<file path="src/rtl/pll_lock_supervisor.sv">
// Bring-up sequencer and run-time supervisor for the iCE40 SB_PLL40_CORE, clocked from the reference clock.
// Optional macro PLL_SUP_FAST_RELOCK_EN: loss of lock in RUN re-enters WAIT_LOCK without pulsing the PLL reset.
module pll_lock_supervisor #(
    parameter int CNT_W         = 16,
    parameter int RESET_CYCLES  = 48,
    parameter int LOCK_TIMEOUT  = 4800,
    parameter int STABLE_CYCLES = 480,
    parameter int LOSS_FILTER   = 3,
    parameter int MAX_RETRIES   = 3
) (
    input  logic       clock_in,
    input  logic       reset,
    input  logic       pll_locked,
    output logic       pll_resetb,
    output logic       sys_reset,
    output logic       ready,
    output logic       fault,
    output logic [3:0] retry_count,
    output logic [7:0] loss_count
);

    typedef enum logic [2:0] {
        ST_PLL_RST,
        ST_WAIT_LOCK,
        ST_STABLE,
        ST_RUN,
        ST_FAULT
    } state_t;

    // Terminal timer values: a state timed by N cycles leaves when cnt reaches N-1.
    localparam logic [CNT_W-1:0] RESET_LAST   = CNT_W'(RESET_CYCLES - 1);
    localparam logic [CNT_W-1:0] TIMEOUT_LAST = CNT_W'(LOCK_TIMEOUT - 1);
    localparam logic [CNT_W-1:0] STABLE_LAST  = CNT_W'(STABLE_CYCLES - 1);
    localparam logic [CNT_W-1:0] FILTER_LAST  = CNT_W'(LOSS_FILTER - 1);
    localparam logic [3:0]       RETRY_MAX    = 4'(MAX_RETRIES);

`ifdef PLL_SUP_FAST_RELOCK_EN
    localparam state_t LOSS_TARGET = ST_WAIT_LOCK;
`else
    localparam state_t LOSS_TARGET = ST_PLL_RST;
`endif

    state_t           state;
    state_t           next_state;
    logic [CNT_W-1:0] cnt;
    logic [CNT_W-1:0] filter;
    logic [CNT_W-1:0] filter_next;
    logic [3:0]       retries_next;
    logic [7:0]       loss_next;
    logic             lock_meta;
    logic             lock_s;

    // pll_locked is asynchronous to clock_in; nothing downstream looks at the raw pin.
    always_ff @(posedge clock_in) begin
        if (reset) begin
            lock_meta <= 1'b0;
            lock_s    <= 1'b0;
        end else begin
            lock_meta <= pll_locked;
            lock_s    <= lock_meta;
        end
    end

    always_ff @(posedge clock_in) begin
        if (reset) begin
            state       <= ST_PLL_RST;
            cnt         <= '0;
            filter      <= '0;
            retry_count <= 4'd0;
            loss_count  <= 8'd0;
        end else begin
            state       <= next_state;
            cnt         <= (next_state != state) ? '0 : cnt + CNT_W'(1);
            filter      <= filter_next;
            retry_count <= retries_next;
            loss_count  <= loss_next;
        end
    end

    always_comb begin
        next_state   = state;
        retries_next = retry_count;
        filter_next  = '0;
        loss_next    = loss_count;
        case (state)
            ST_PLL_RST: begin
                if (cnt == RESET_LAST) begin
                    next_state = ST_WAIT_LOCK;
                end
            end
            // A lock seen on the timeout cycle still wins over the retry.
            ST_WAIT_LOCK: begin
                if (lock_s) begin
                    next_state = ST_STABLE;
                end else if (cnt == TIMEOUT_LAST) begin
                    if (retry_count == RETRY_MAX) begin
                        next_state = ST_FAULT;
                    end else begin
                        retries_next = retry_count + 4'd1;
                        next_state   = ST_PLL_RST;
                    end
                end
            end
            ST_STABLE: begin
                if (!lock_s) begin
                    next_state = ST_WAIT_LOCK;
                end else if (cnt == STABLE_LAST) begin
                    next_state   = ST_RUN;
                    retries_next = 4'd0;
                end
            end
            ST_RUN: begin
                if (!lock_s) begin
                    if (filter == FILTER_LAST) begin
                        next_state = LOSS_TARGET;
                        if (loss_count != 8'hFF) begin
                            loss_next = loss_count + 8'd1;
                        end
                    end else begin
                        filter_next = filter + CNT_W'(1);
                    end
                end
            end
            ST_FAULT: begin
                next_state = ST_FAULT;
            end
            default: begin
                next_state = ST_PLL_RST;
            end
        endcase
    end

    // Outputs are decoded from next_state into flops so they line up with state and never see pll_locked directly.
    always_ff @(posedge clock_in) begin
        if (reset) begin
            pll_resetb <= 1'b0;
            sys_reset  <= 1'b1;
            ready      <= 1'b0;
            fault      <= 1'b0;
        end else begin
            pll_resetb <= !((next_state == ST_PLL_RST) || (next_state == ST_FAULT));
            sys_reset  <= (next_state != ST_RUN);
            ready      <= (next_state == ST_RUN);
            fault      <= (next_state == ST_FAULT);
        end
    end

endmodule

</file>
<file path="config.mk">
export PLATFORM = ihp-sg13g2
export DESIGN_NAME = pll_lock_supervisor
export DESIGN_NICKNAME = d
export VERILOG_FILES = /design/src/rtl/pll_lock_supervisor.sv
export SDC_FILE = /design/constraint.sdc
export NUM_CORES = 1
export LEC_CHECK = 0
export BUFFER_PORTS_ARGS = -buffer_cell sg13g2_buf_2
export CAP_MARGIN = 5
export CORE_MARGIN = 20
export CORE_UTILIZATION = 45
export CTS_CLUSTER_DIAMETER = 100
export DETAILED_ROUTE_END_ITERATION = 8
export PLACE_DENSITY = 0.67
export REMOVE_ABC_BUFFERS = 1
export SLEW_MARGIN = 20
export SYNTH_ARGS = -nofsm -noshare
export SYNTH_HDL_FRONTEND = slang
export SYNTH_SLANG_ARGS = --single-unit
</file>
<file path="constraint.sdc">
create_clock -name clock_in -period 3.9 [get_ports clock_in]
set_input_delay 0.39 -clock clock_in [delete_from_list [all_inputs] [get_ports clock_in]]
set_output_delay 0.39 -clock clock_in [all_outputs]
set_load 0.005 [all_outputs]
</file>
==> results of run 1 <==
-- layout by cell type, fill, tap and decap left out, types with 5 or more instances in the layout --
master	count
and2_1	6
and3_1	5
and4_1	8
buf_1	8
buf_2	18
buf_4	9
dfrbpq_1	52
inv_1	13
nand2_1	12
nand3_1	12
nand4_1	9
nor2_1	40
nor3_1	11
nor3_2	9
nor4_1	6
tiehi	52
xnor2_1	18
xor2_1	22
-- registers in the layout, summed over array words and instances, names as in the netlist --
register and flops:
retry_count 4, pll_resetb 1, ready 1, lock_s 1
filter 16, cnt 16, loss_count 8, lock_meta 1
sys_reset 1, state 3
-- cell families (layout without fill, tap and decap cells) --
group,Yosys count,in the layout,share of synthesized area
buffers and inverters,18,48,0.0357
AOI/OAI and AO/OA,9,9,0.0188
xor gates and xnor gates,40,40,0.120
and+or+nand+nor,142,142,0.297
other,1,52,0.00150
DFF,52,52,0.527
-- power by group through the flow --
| stage | combinational, mW | sequential [mW] | clock [mW] |
|---|---|---|---|
| global placement | 0.0144 | 0.733 | 0 |
| floorplan | 0.0103 | 0.733 | 0 |
| CTS | 0.0147 | 0.722 | 0.212 |
| finish | 0.0153 | 0.723 | 0.203 |
| detailed placement | 0.0146 | 0.733 | 0 |
| global route | 0.0175 | 0.722 | 0.226 |
-- through the flow --
| stage | cells | total power [mW] | hold WS, ns | cell area (sq um) | worst slack, ns |
|---|---|---|---|---|---|
| detailed placement | 330 | 0.748 | 0.251 | 5300 | 2.26 |
| global placement | 330 | 0.748 | 0.252 | 5300 | 2.36 |
| floorplan | 304 | 0.743 | 0.243 | 5080 | 2.39 |
| CTS | 343 | 0.949 | 0.285 | 5450 | 2.24 |
| finish | 343 | 0.941 | 0.283 | 5450 | 2.24 |
| global route | 343 | 0.966 | 0.279 | 5450 | 2.12 |
-- how the worst min path moves through the flow --
stage,depth (start not counted),start,slack [ns],end
2_1_floorplan,1,lock_meta,0.24,lock_s
3_3_place_gp,1,lock_meta,0.25,lock_s
3_5_place_dp,1,lock_meta,0.25,lock_s
4_1_cts,1,lock_meta,0.28,lock_s
5_1_grt,2,pll_locked,0.28,lock_meta
6_report,1,lock_meta,0.28,lock_s
-- worst max-delay path: cells and delay by family (launching register included) --
kind            cells  cell delay [ns]
flops               1             0.25
compound gates      1             0.16
buf+inv             1             0.23
simple gates        5             0.90
-- routing by layer --
layer | wire length (um) | vias up
Metal5 | 0 | -
Metal4 | 148 | 0
Metal3 | 2700 | 30
Metal2 | 3900 | 806
Metal1 | - | 1047
-- final cells by class --
type,instances,area [sq um],share of cell area
clock buffers,9,131,0.0240
clock inverters,4,21.8,0.00399
inverters,9,49.0,0.00899
multi-input cells,191,2100,0.386
flip-flops and latches,52,2550,0.467
tie cells,52,377,0.0692
repair buffers,26,221,0.0406
==> reports/qor.txt, run 1 <==
share of cells above drive strength 1: 0.131
Worst Hold Class: register to register
final setup violation count: 0
Clock power frac: 0.216
TritonCTS Sinks: 52
commonest cells in the synthesized netlist: 52 x dfrbpq_1, 40 x nor2_1, 22 x xor2_1
switching part of the total: 0.136
Post-CTS Repair Setup Buffers: 0
grt ovf: 0
min Tclk post-route: 1.66 ns
Die X: 144 um
drt total wl: 6.75 mm
GR Metal4 Demand/Resource: 0
Initial Utilization: 0.476
Placeable Area: 0.0101 sq mm
first-pass GRT wire length: 10.9 mm
Clock Skews: 0.00823 ns
Fmax: 604 MHz
worst reg2reg path endpoint: cnt[2]
CP endpoint kind: register
unrepaired setup endpoints after global routing: no
switching pwr: 0.128 mW
Primary FF master, synth: dfrbpq_1
CTS tree: done
cell count after synthesis: 262
Die H: 144 um
Max stage delay on crit path: 0.37 ns
post_cts resized: 0
area grow syn2layout: 12.8%
vias in the first global route: 1905
CP startpoint: cnt[0]
crit-path cells: nand4_1, nor4_2, nand2_2, a221oi_1, nand3b_1, buf_1, nor3_1
outcome: complete, no violations
startpoint class of the critical path: register
HPWL after DPL: 5.03 mm
first drt pass iteration count: 4
Cell Rows: 26
Reg2Reg Depth: 7
internal power: 0.813 mW
GR Util Metal3: 0.0732
Final Cycle Share: 0.425
Synth area leaders: dfrbpq_1 53%, xor2_1 6.6%, nor2_1 6.0%
Synth area leader: dfrbpq_1
final core utilization: 0.538
pwr dens: 173 mW/mm^2
Reg2Reg Setup Slack: 2.24 ns
GP Congestion: 0.462
unique cell type count in the Yosys netlist: 32
pin count of the biggest net entering global routing: 9
P_leak: 312 nW
top cell type's share of synthesized area: 0.527
TritonCTS buffer count: 9
global route hottest layer: Metal2
Crit path required time: 4.02 ns
critical path class: register to register
crit path DAT: 1.77 ns
slowest stage cell, crit path: nand4_1
Synth Warn #: 1
Post-CTS Hold Buffers: 0
sequential power share: 0.768
Filler cells: 569
nets: 344
Routed Antenna Nets: 0
CTS Root Cell: buf_4
Mean Syn Cell Area: 18.4 sq um
top-count cell post-synth: dfrbpq_1
port bufs: 18
Final Max Tran Viols: 0
H-tree depth: 3
Worst-Skew Late Latency: 0.24 ns
max-fanout violation count: 0
Starting DRT DRC Count: 75
#FFs+latches synth: 52
Final Hold Fails: 0
Die Area: 0.0206 sq mm
Clock transition at path regs: 0.05 ns
n_diodes: 0
Crit Path Max Fanout: 8
Rel. slew slack: 0.849
drt drc: 0
combinational power share: 0.016
Post-Syn Area: 0.00483 sq mm
Top Ports: 19
# Taps: 0
setup TNS: 0 ns
peak supply drop: 0.00147 V
Longest Clk Path Bufs: 2
gr usage total: 0.0476
r2r startpoint: cnt[0]
sequential cell area fraction in the yosys report: 0.527
Worst setup endpoint: cnt[2]
vias per cell: 5.49
Avg WL per Cell: 19.7 um
Max-cap violations: 0
Metal2 usage: 0.123
routed vias: 1883
initial antenna violation count: 0
Slew @ Worst Pin: 0.378 ns
Note: power is estimated with default switching activity, not from simulation.
==> run 2, diff against run 1 <==
--- a/config.mk
+++ b/config.mk
@@ -5,13 +5,14 @@
 export SDC_FILE = /design/constraint.sdc
 export NUM_CORES = 1
 export LEC_CHECK = 0
+export ABC_AREA = 1
 export BUFFER_PORTS_ARGS = -buffer_cell sg13g2_buf_2
 export CAP_MARGIN = 5
 export CORE_MARGIN = 20
 export CORE_UTILIZATION = 45
 export CTS_CLUSTER_DIAMETER = 100
 export DETAILED_ROUTE_END_ITERATION = 8
-export PLACE_DENSITY = 0.67
+export PLACE_DENSITY = 0.7
 export REMOVE_ABC_BUFFERS = 1
 export SLEW_MARGIN = 20
 export SYNTH_ARGS = -nofsm -noshare
==> constraint.sdc (replaced) <==
create_clock -name clock_in -period 1.44 [get_ports clock_in]
set_input_delay 0.144 -clock clock_in [delete_from_list [all_inputs] [get_ports clock_in]]
set_output_delay 0.144 -clock clock_in [all_outputs]
set_load 0.005 [all_outputs]
==> run 2 against run 1 <==
Power rose to 2.7 times the previous value. Worst setup slack lost 2.2 ns. Critical path depth rose by 4. Sequential power grew to 2.7 times the previous value. Largest power group unchanged. Die area decreased by 1.7%. Non-clock buffer count up 25. Clock power rose to 2.7 times the previous value. First-iteration DRC count up 36%. Global-route usage increased by 0.38 points. Synthesized cell count is 23% higher.
==> reports/qor.txt, run 2 <==
Top Registers: cnt x16, filter x16, loss_count x8 (unchanged)
nets: 433 (was 344)
drt total wl: 7.31 mm (was 6.75 mm)
design area: 0.00573 sq mm (was 0.00545 sq mm)
top-count cell post-synth: nor2_1 (was dfrbpq_1)
Worst Hold Class: input port to register (was register to register)
final core utilization: 0.570 (was 0.538)
first-pass GRT wire length: 11.8 mm (was 10.9 mm)
CTS tree: done (unchanged)
Die X: 142 um (was 144 um)
H-tree depth: 3 (unchanged)
Crit path required time: 1.53 ns (was 4.02 ns)
switching pwr: 0.339 mW (was 0.128 mW)
Synth Warn #: 1 (unchanged)
Worst-Skew Late Latency: 0.23 ns (was 0.24 ns)
combinational power share: 0.019 (was 0.016)
Reg2Reg Setup Slack: 0.08 ns (was 2.24 ns)
Post-CTS Hold Buffers: 0 (unchanged)
r2r startpoint: cnt[13] (was cnt[0])
Mean Syn Cell Area: 14.7 sq um (was 18.4 sq um)
max-fanout violation count: 0 (unchanged)
routed vias: 2231 (was 1883)
Die H: 142 um (was 144 um)
area grow syn2layout: 21.4% (was 12.8%)
final setup violation count: 0 (unchanged)
sequential cell area fraction in the yosys report: 0.540 (was 0.527)
Final Cycle Share: 0.943 (was 0.425)
Crit Path Max Fanout: 7 (was 8)
Final Max Tran Viols: 0 (unchanged)
TritonCTS buffer count: 9 (unchanged)
first drt pass iteration count: 4 (unchanged)
Fmax: 736 MHz (was 604 MHz)
Pwr Total: 2.55 mW (was 0.941 mW)
Max-cap violations: 0 (unchanged)
gr usage total: 0.0514 (was 0.0476)
outcome: complete, no violations (unchanged)
commonest cells in the synthesized netlist: 74 x nor2_1, 52 x dfrbpq_1, 51 x inv_1 (was 52 x dfrbpq_1, 40 x nor2_1, 22 x xor2_1)
commonest non-fill, non-tap cell in the layout: nor2_1
pin count of the biggest net entering global routing: 9 (unchanged)
share of cells above drive strength 1: 0.164 (was 0.131)
worst hold start: pll_locked (was lock_meta)
# Taps: 0 (unchanged)
cell count after synthesis: 321 (was 262)
startpoint class of the critical path: register (unchanged)
commonest cells after routing, fill and taps aside: 69 x nor2_1, 53 x inv_1, 52 x tiehi (was 52 x dfrbpq_1, 52 x tiehi, 40 x nor2_1)
Top Ports: 19 (unchanged)
Clock Skews: 0.00490 ns (was 0.00823 ns)
Hold Path Sink: lock_meta (was lock_s)
GP Congestion: 0.490 (was 0.462)
Rel. slew slack: 0.909 (was 0.849)
vias in the first global route: 2183 (was 1905)
unrepaired setup endpoints after global routing: yes (was no)
internal power: 2.21 mW (was 0.813 mW)
drt drc: 0 (unchanged)
Final Hold Fails: 0 (unchanged)
Clock transition at path regs: 0.05 ns (about the same)
unique cell type count in the Yosys netlist: 23 (was 32)
setup TNS: 0 ns (unchanged)
DP Area: 0.00538 sq mm (was 0.00530 sq mm)
pwr dens: 444 mW/mm^2 (was 173 mW/mm^2)
WHS Path Cells: 2 (was 1)
grt ovf: 0 (unchanged)
Starting DRT DRC Count: 102 (was 75)
Initial Utilization: 0.470 (was 0.476)
top cell type's share of synthesized area: 0.540 (was 0.527)
Placeable Area: 0.0100 sq mm (was 0.0101 sq mm)
n_diodes: 0 (unchanged)
Reg2Reg Depth: 11 (was 7)
Clock power frac: 0.213 (was 0.216)
Die Area: 0.0203 sq mm (was 0.0206 sq mm)
Primary FF master, synth: dfrbpq_1 (unchanged)
worst reg2reg path endpoint: cnt[14] (was cnt[2])
Synth area leaders: dfrbpq_1 54%, nor2_1 11%, nor3_1 7.7% (was dfrbpq_1 53%, xor2_1 6.6%, nor2_1 6.0%)
Avg WL per Cell: 16.9 um (was 19.7 um)
critical path class: register to register (unchanged)
switching part of the total: 0.133 (was 0.136)
CTS Root Cell: buf_4 (unchanged)
Longest Clk Path Bufs: 2 (unchanged)
crit path DAT: 1.45 ns (was 1.77 ns)
#FFs+latches synth: 52 (unchanged)
Post-Syn Area: 0.00472 sq mm (was 0.00483 sq mm)
Cell Rows: 26 (unchanged)
initial antenna violation count: 0 (unchanged)
P_leak: 286 nW (was 312 nW)
vias per cell: 5.16 (was 5.49)
min Tclk post-route: 1.36 ns (was 1.66 ns)
sequential power share: 0.768 (about the same)
Routed Antenna Nets: 0 (unchanged)
WHS: 0.0612 ns (was 0.283 ns)
TritonCTS Sinks: 52 (unchanged)
HPWL after DPL: 5.62 mm (was 5.03 mm)
port bufs: 18 (unchanged)
Synth area leader: dfrbpq_1 (unchanged)
Slew @ Worst Pin: 0.228 ns (was 0.378 ns)
CP endpoint kind: register (unchanged)
peak supply drop: 0.00387 V (was 0.00147 V)
[run 2: cell count changes in the layout (fill, tap and decap cells not counted), sizes merged, moves of 7 or more]
| cell | previous run | this run |
|---|---|---|
| nand2 | 13 | 33 |
| a21oi | 3 | 10 |
| nor2 | 44 | 75 |
| xor2 | 22 | 1 |
| xnor2 | 18 | 1 |
| and4 | 8 | 0 |
| inv | 13 | 57 |
| nor3 | 20 | 44 |
| buf | 35 | 60 |
[run 2: timing repair]
item                                    CTS  global route
resized for setup                         1            25
pin swaps                                 0            13
endpoints found under the setup margin    2            28
setup buffers                             0            14
[run 2: metal layers]
layer | routed length [um] | vias up | global-route usage
Metal1 | - | 1244 | -
Metal4 | 152 | 0 | 0
Metal3 | 3090 | 21 | 0.0812
Metal2 | 4070 | 966 | 0.130
Metal5 | 0 | - | 0
[run 2: cell families after synthesis]
| logic type | share of synthesized area |
|---|---|
| AND/OR/NAND/NOR | 0.356 |
| buffers and inverters | 0.0681 |
| flip-flops | 0.540 |
| AO/OA/AOI/OAI | 0.0288 |
| XOR/XNOR | 0.00615 |
| other | 0.00154 |
[run 2: worst max-delay path by stage]
stage | startpoint | to | depth (start not counted)
after floorplan | filter[1] | filter[15] | 9
after global placement | cnt[0] | cnt[5] | 12
after detailed placement | loss_count[0] | loss_count[5] | 12
after CTS | loss_count[0] | loss_count[5] | 12
after global routing | cnt[13] | cnt[14] | 11
final | cnt[13] | cnt[14] | 11
[run 2: area by class of cell]
cell class                      instances  area, sq um
Sequential cell                        52         2560
Tie cell                               52          377
Clock inverter                          4         21.8
Inverter                               53          296
Timing Repair Buffer                   51          437
Clock buffer                            9          131
Fill cell                             580         4320
Multi-Input combinational cell        211         1910
[run 2: power by group through the flow]
stage                     logic (mW)  registers (mW)  clock network [mW]
after CTS                     0.0400            1.95               0.574
after floorplan               0.0251            1.98                   0
final                         0.0477            1.96               0.542
after detailed placement      0.0399            1.98                   0
after global routing          0.0538            1.95               0.625
after global placement        0.0400            1.98                   0
[run 2: worst max-delay path, stage by stage (launching register included)]
cell and delay (ns):
dfrbpq_1 0.21, inv_1 0.09, nand3_1 0.12, nor2_2 0.08, nand3_1 0.13, a21oi_1 0.10
nor2b_1 0.05, and2_2 0.09, nand2_1 0.04, nand2_2 0.09, buf_8 0.11, nor3_1 0.09
[run 2: stage by stage]
step / std cells / setup WS [ns]
after detailed placement: 405 / -0.0193
after CTS: 418 / 0.00776
after global placement: 405 / 0.0844
final: 432 / 0.0818
after global routing: 432 / -0.0372
after floorplan: 368 / 0.123
==> run 3, diff against run 2 <==
--- a/config.mk
+++ b/config.mk
@@ -12,6 +12,7 @@
 export CORE_UTILIZATION = 45
 export CTS_CLUSTER_DIAMETER = 100
 export DETAILED_ROUTE_END_ITERATION = 8
+export HOLD_SLACK_MARGIN = 0.05
 export PLACE_DENSITY = 0.7
 export REMOVE_ABC_BUFFERS = 1
 export SLEW_MARGIN = 20
==> constraint.sdc (replaced) <==
create_clock -name clock_in -period 1.44 [get_ports clock_in]
set_input_delay 0.144 -clock clock_in [delete_from_list [all_inputs] [get_ports clock_in]]
set_output_delay 0.144 -clock clock_in [all_outputs]
set_load 0.01 [all_outputs]
==> run 3 against run 2 <==
Worst setup slack about the same. Register-to-register slack about the same. Global-route usage about the same. Wire length up 0.18%. Sequential cell count unchanged. Clock power about the same. Die area unchanged. Clock skew down 0.00051 ns. Clock-buffer cell count unchanged. Critical path type unchanged. Largest power group unchanged. Highest routed layer unchanged.
==> reports/qor.txt, run 3 (same netlist as run 2, synthesis figures left out) <==
outcome: complete, no violations (unchanged)
max-fanout violation count: 0 (unchanged)
startpoint class of the critical path: register (unchanged)
Clock Skews: 0.00439 ns (was 0.00490 ns)
share of cells above drive strength 1: 0.164 (about the same)
WHS: 0.269 ns (was 0.0612 ns)
Starting DRT DRC Count: 99 (was 102)
worst hold start: lock_meta (was pll_locked)
Die X: 142 um (unchanged)
internal power: 2.21 mW (about the same)
Clock transition at path regs: 0.05 ns (about the same)
WHS Path Cells: 1 (was 2)
sequential cell area: 0.00256 sq mm (unchanged)
commonest non-fill, non-tap cell in the layout: nor2_1 (unchanged)
Avg WL per Cell: 16.9 um (about the same)
Place WS: -0.0193 ns (unchanged)
DP Area: 0.00538 sq mm (unchanged)
design area: 0.00576 sq mm (was 0.00573 sq mm)
grt ovf: 0 (unchanged)
H-tree depth: 3 (unchanged)
Longest Clk Path Bufs: 2 (unchanged)
CP endpoint kind: register (unchanged)
area grow syn2layout: 22.1% (was 21.4%)
Crit path required time: 1.53 ns (about the same)
final worst setup slack: 0.0818 ns (about the same)
crit path DAT: 1.45 ns (about the same)
Reg2Reg Setup Slack: 0.08 ns (about the same)
CTS tree: done (unchanged)
first drt pass iteration count: 4 (unchanged)
vias per cell: 5.13 (was 5.16)
routed vias: 2225 (was 2231)
Fmax: 736 MHz (about the same)
Hold Path Sink: lock_s (was lock_meta)
vias in the first global route: 2185 (was 2183)
n_diodes: 0 (unchanged)
Die H: 142 um (unchanged)
peak supply drop: 0.00387 V (about the same)
HPWL after DPL: 5.62 mm (unchanged)
pin count of the biggest net entering global routing: 9 (unchanged)
combinational power share: 0.020 (was 0.019)
CTS Root Cell: buf_4 (unchanged)
sequential power share: 0.768 (about the same)
Cell Rows: 26 (unchanged)
critical path class: register to register (unchanged)
crit-path cells: inv_1, nand3_1, nor2_2, nand3_1, a21oi_1, nor2b_1, and2_2, nand2_1, nand2_2, buf_8, nor3_1 (unchanged)
worst reg2reg path endpoint: cnt[14] (unchanged)
Clock power frac: 0.212 (was 0.213)
drt drc: 0 (unchanged)
final setup violation count: 0 (unchanged)
switching part of the total: 0.133 (about the same)
multi-input logic area: 0.00191 sq mm (unchanged)
GP Congestion: 0.490 (unchanged)
r2r startpoint: cnt[13] (unchanged)
pwr dens: 442 mW/mm^2 (was 444 mW/mm^2)
Max-cap violations: 0 (unchanged)
Top Ports: 19 (unchanged)
Pwr Total: 2.55 mW (about the same)
Worst Hold Class: register to register (was input port to register)
Routed Antenna Nets: 0 (unchanged)
TritonCTS buffer count: 9 (unchanged)
initial antenna violation count: 0 (unchanged)
unrepaired setup endpoints after global routing: yes (unchanged)
Placeable Area: 0.0100 sq mm (unchanged)
Initial Utilization: 0.470 (unchanged)
slowest stage cell, crit path: dfrbpq_1 (unchanged)
Top Registers: cnt x16, filter x16, loss_count x8 (unchanged)
Die Area: 0.0203 sq mm (unchanged)
port bufs: 18 (unchanged)
Crit Path Max Fanout: 7 (unchanged)
Most common cell on crit path: nand3_1 (unchanged)
Final Cycle Share: 0.943 (about the same)
Final Hold Fails: 0 (unchanged)
drt total wl: 7.32 mm (was 7.31 mm)
Slew @ Worst Pin: 0.226 ns (was 0.228 ns)
commonest cells after routing, fill and taps aside: 69 x nor2_1, 53 x inv_1, 52 x tiehi (unchanged)
TritonCTS Sinks: 52 (unchanged)
nets: 435 (was 433)
Worst-Skew Late Latency: 0.23 ns (about the same)
gr usage total: 0.0515 (was 0.0514)
Reg2Reg Depth: 11 (unchanged)
Max stage delay on crit path: 0.21 ns (about the same)
Final Max Tran Viols: 0 (unchanged)
min Tclk post-route: 1.36 ns (about the same)
Filler cells: 577 (was 580)
switching pwr: 0.338 mW (was 0.339 mW)
P_leak: 285 nW (was 286 nW)
# Taps: 0 (unchanged)
first-pass GRT wire length: 11.8 mm (about the same)
Rel. slew slack: 0.910 (was 0.909)
==> run 3: changes by cell type in the layout (fill, tap and decap cells not counted), sizes merged <==
cell / change
dlygate4sd3: +2
==> run 3: final cells by class <==
cell class	count	area share
clock buffer	9	0.0227
clock inverter	4	0.00378
inverter	53	0.0513
multi-input combinational	211	0.331
sequential	52	0.444
tie	52	0.0655
timing repair buffer	53	0.0815
==> run 3: power groups by stage <==
stage               combinational (mW)  sequential [mW]  clock (mW)
CTS                             0.0416             1.95       0.574
detailed placement              0.0399             1.98           0
floorplan                       0.0251             1.98           0
finish                          0.0513             1.96       0.541
global route                    0.0573             1.95       0.625
global placement                0.0400             1.98           0
==> run 3: worst max-delay path by stage <==
stage                  startpoint            end  cells after the start
CTS                 loss_count[0]  loss_count[5]                     12
global placement           cnt[0]         cnt[5]                     12
detailed placement  loss_count[0]  loss_count[5]                     12
finish                    cnt[13]        cnt[14]                     11
global route              cnt[13]        cnt[14]                     11
floorplan               filter[1]     filter[15]                      9
==> run 3: metrics by stage <==
step / TNS (ns) / instances / utilization
finish: 0 / 434 / 0.573
global route: -0.0954 / 434 / 0.573
floorplan: 0 / 368 / -
global placement: 0 / 405 / 0.536
detailed placement: -0.0193 / 405 / 0.536
CTS: 0 / 419 / 0.553
==> run 3: metal layers <==
layer   vias up  wire length [um]  GRT usage
Metal5        -                 0          0
Metal4        0               134          0
Metal3       19              3080     0.0810
Metal2      960              4110      0.131
Metal1     1246                 -          -
==> run 3: worst max-delay path: cells and delay by family (launching register included) <==
kind | cells | cell delay, ns
flops | 1 | 0.21
compound gates | 1 | 0.10
buf+inv | 2 | 0.20
simple gates | 8 | 0.69
==> run 3: timing repair <==
item | CTS | global route
hold buffers | 1 | 1
endpoints found under the hold margin | 1 | 1
setup buffers | 0 | 14
resized for setup | 1 | 25
pin swaps | 0 | 13
setup endpoints to repair | 2 | 28
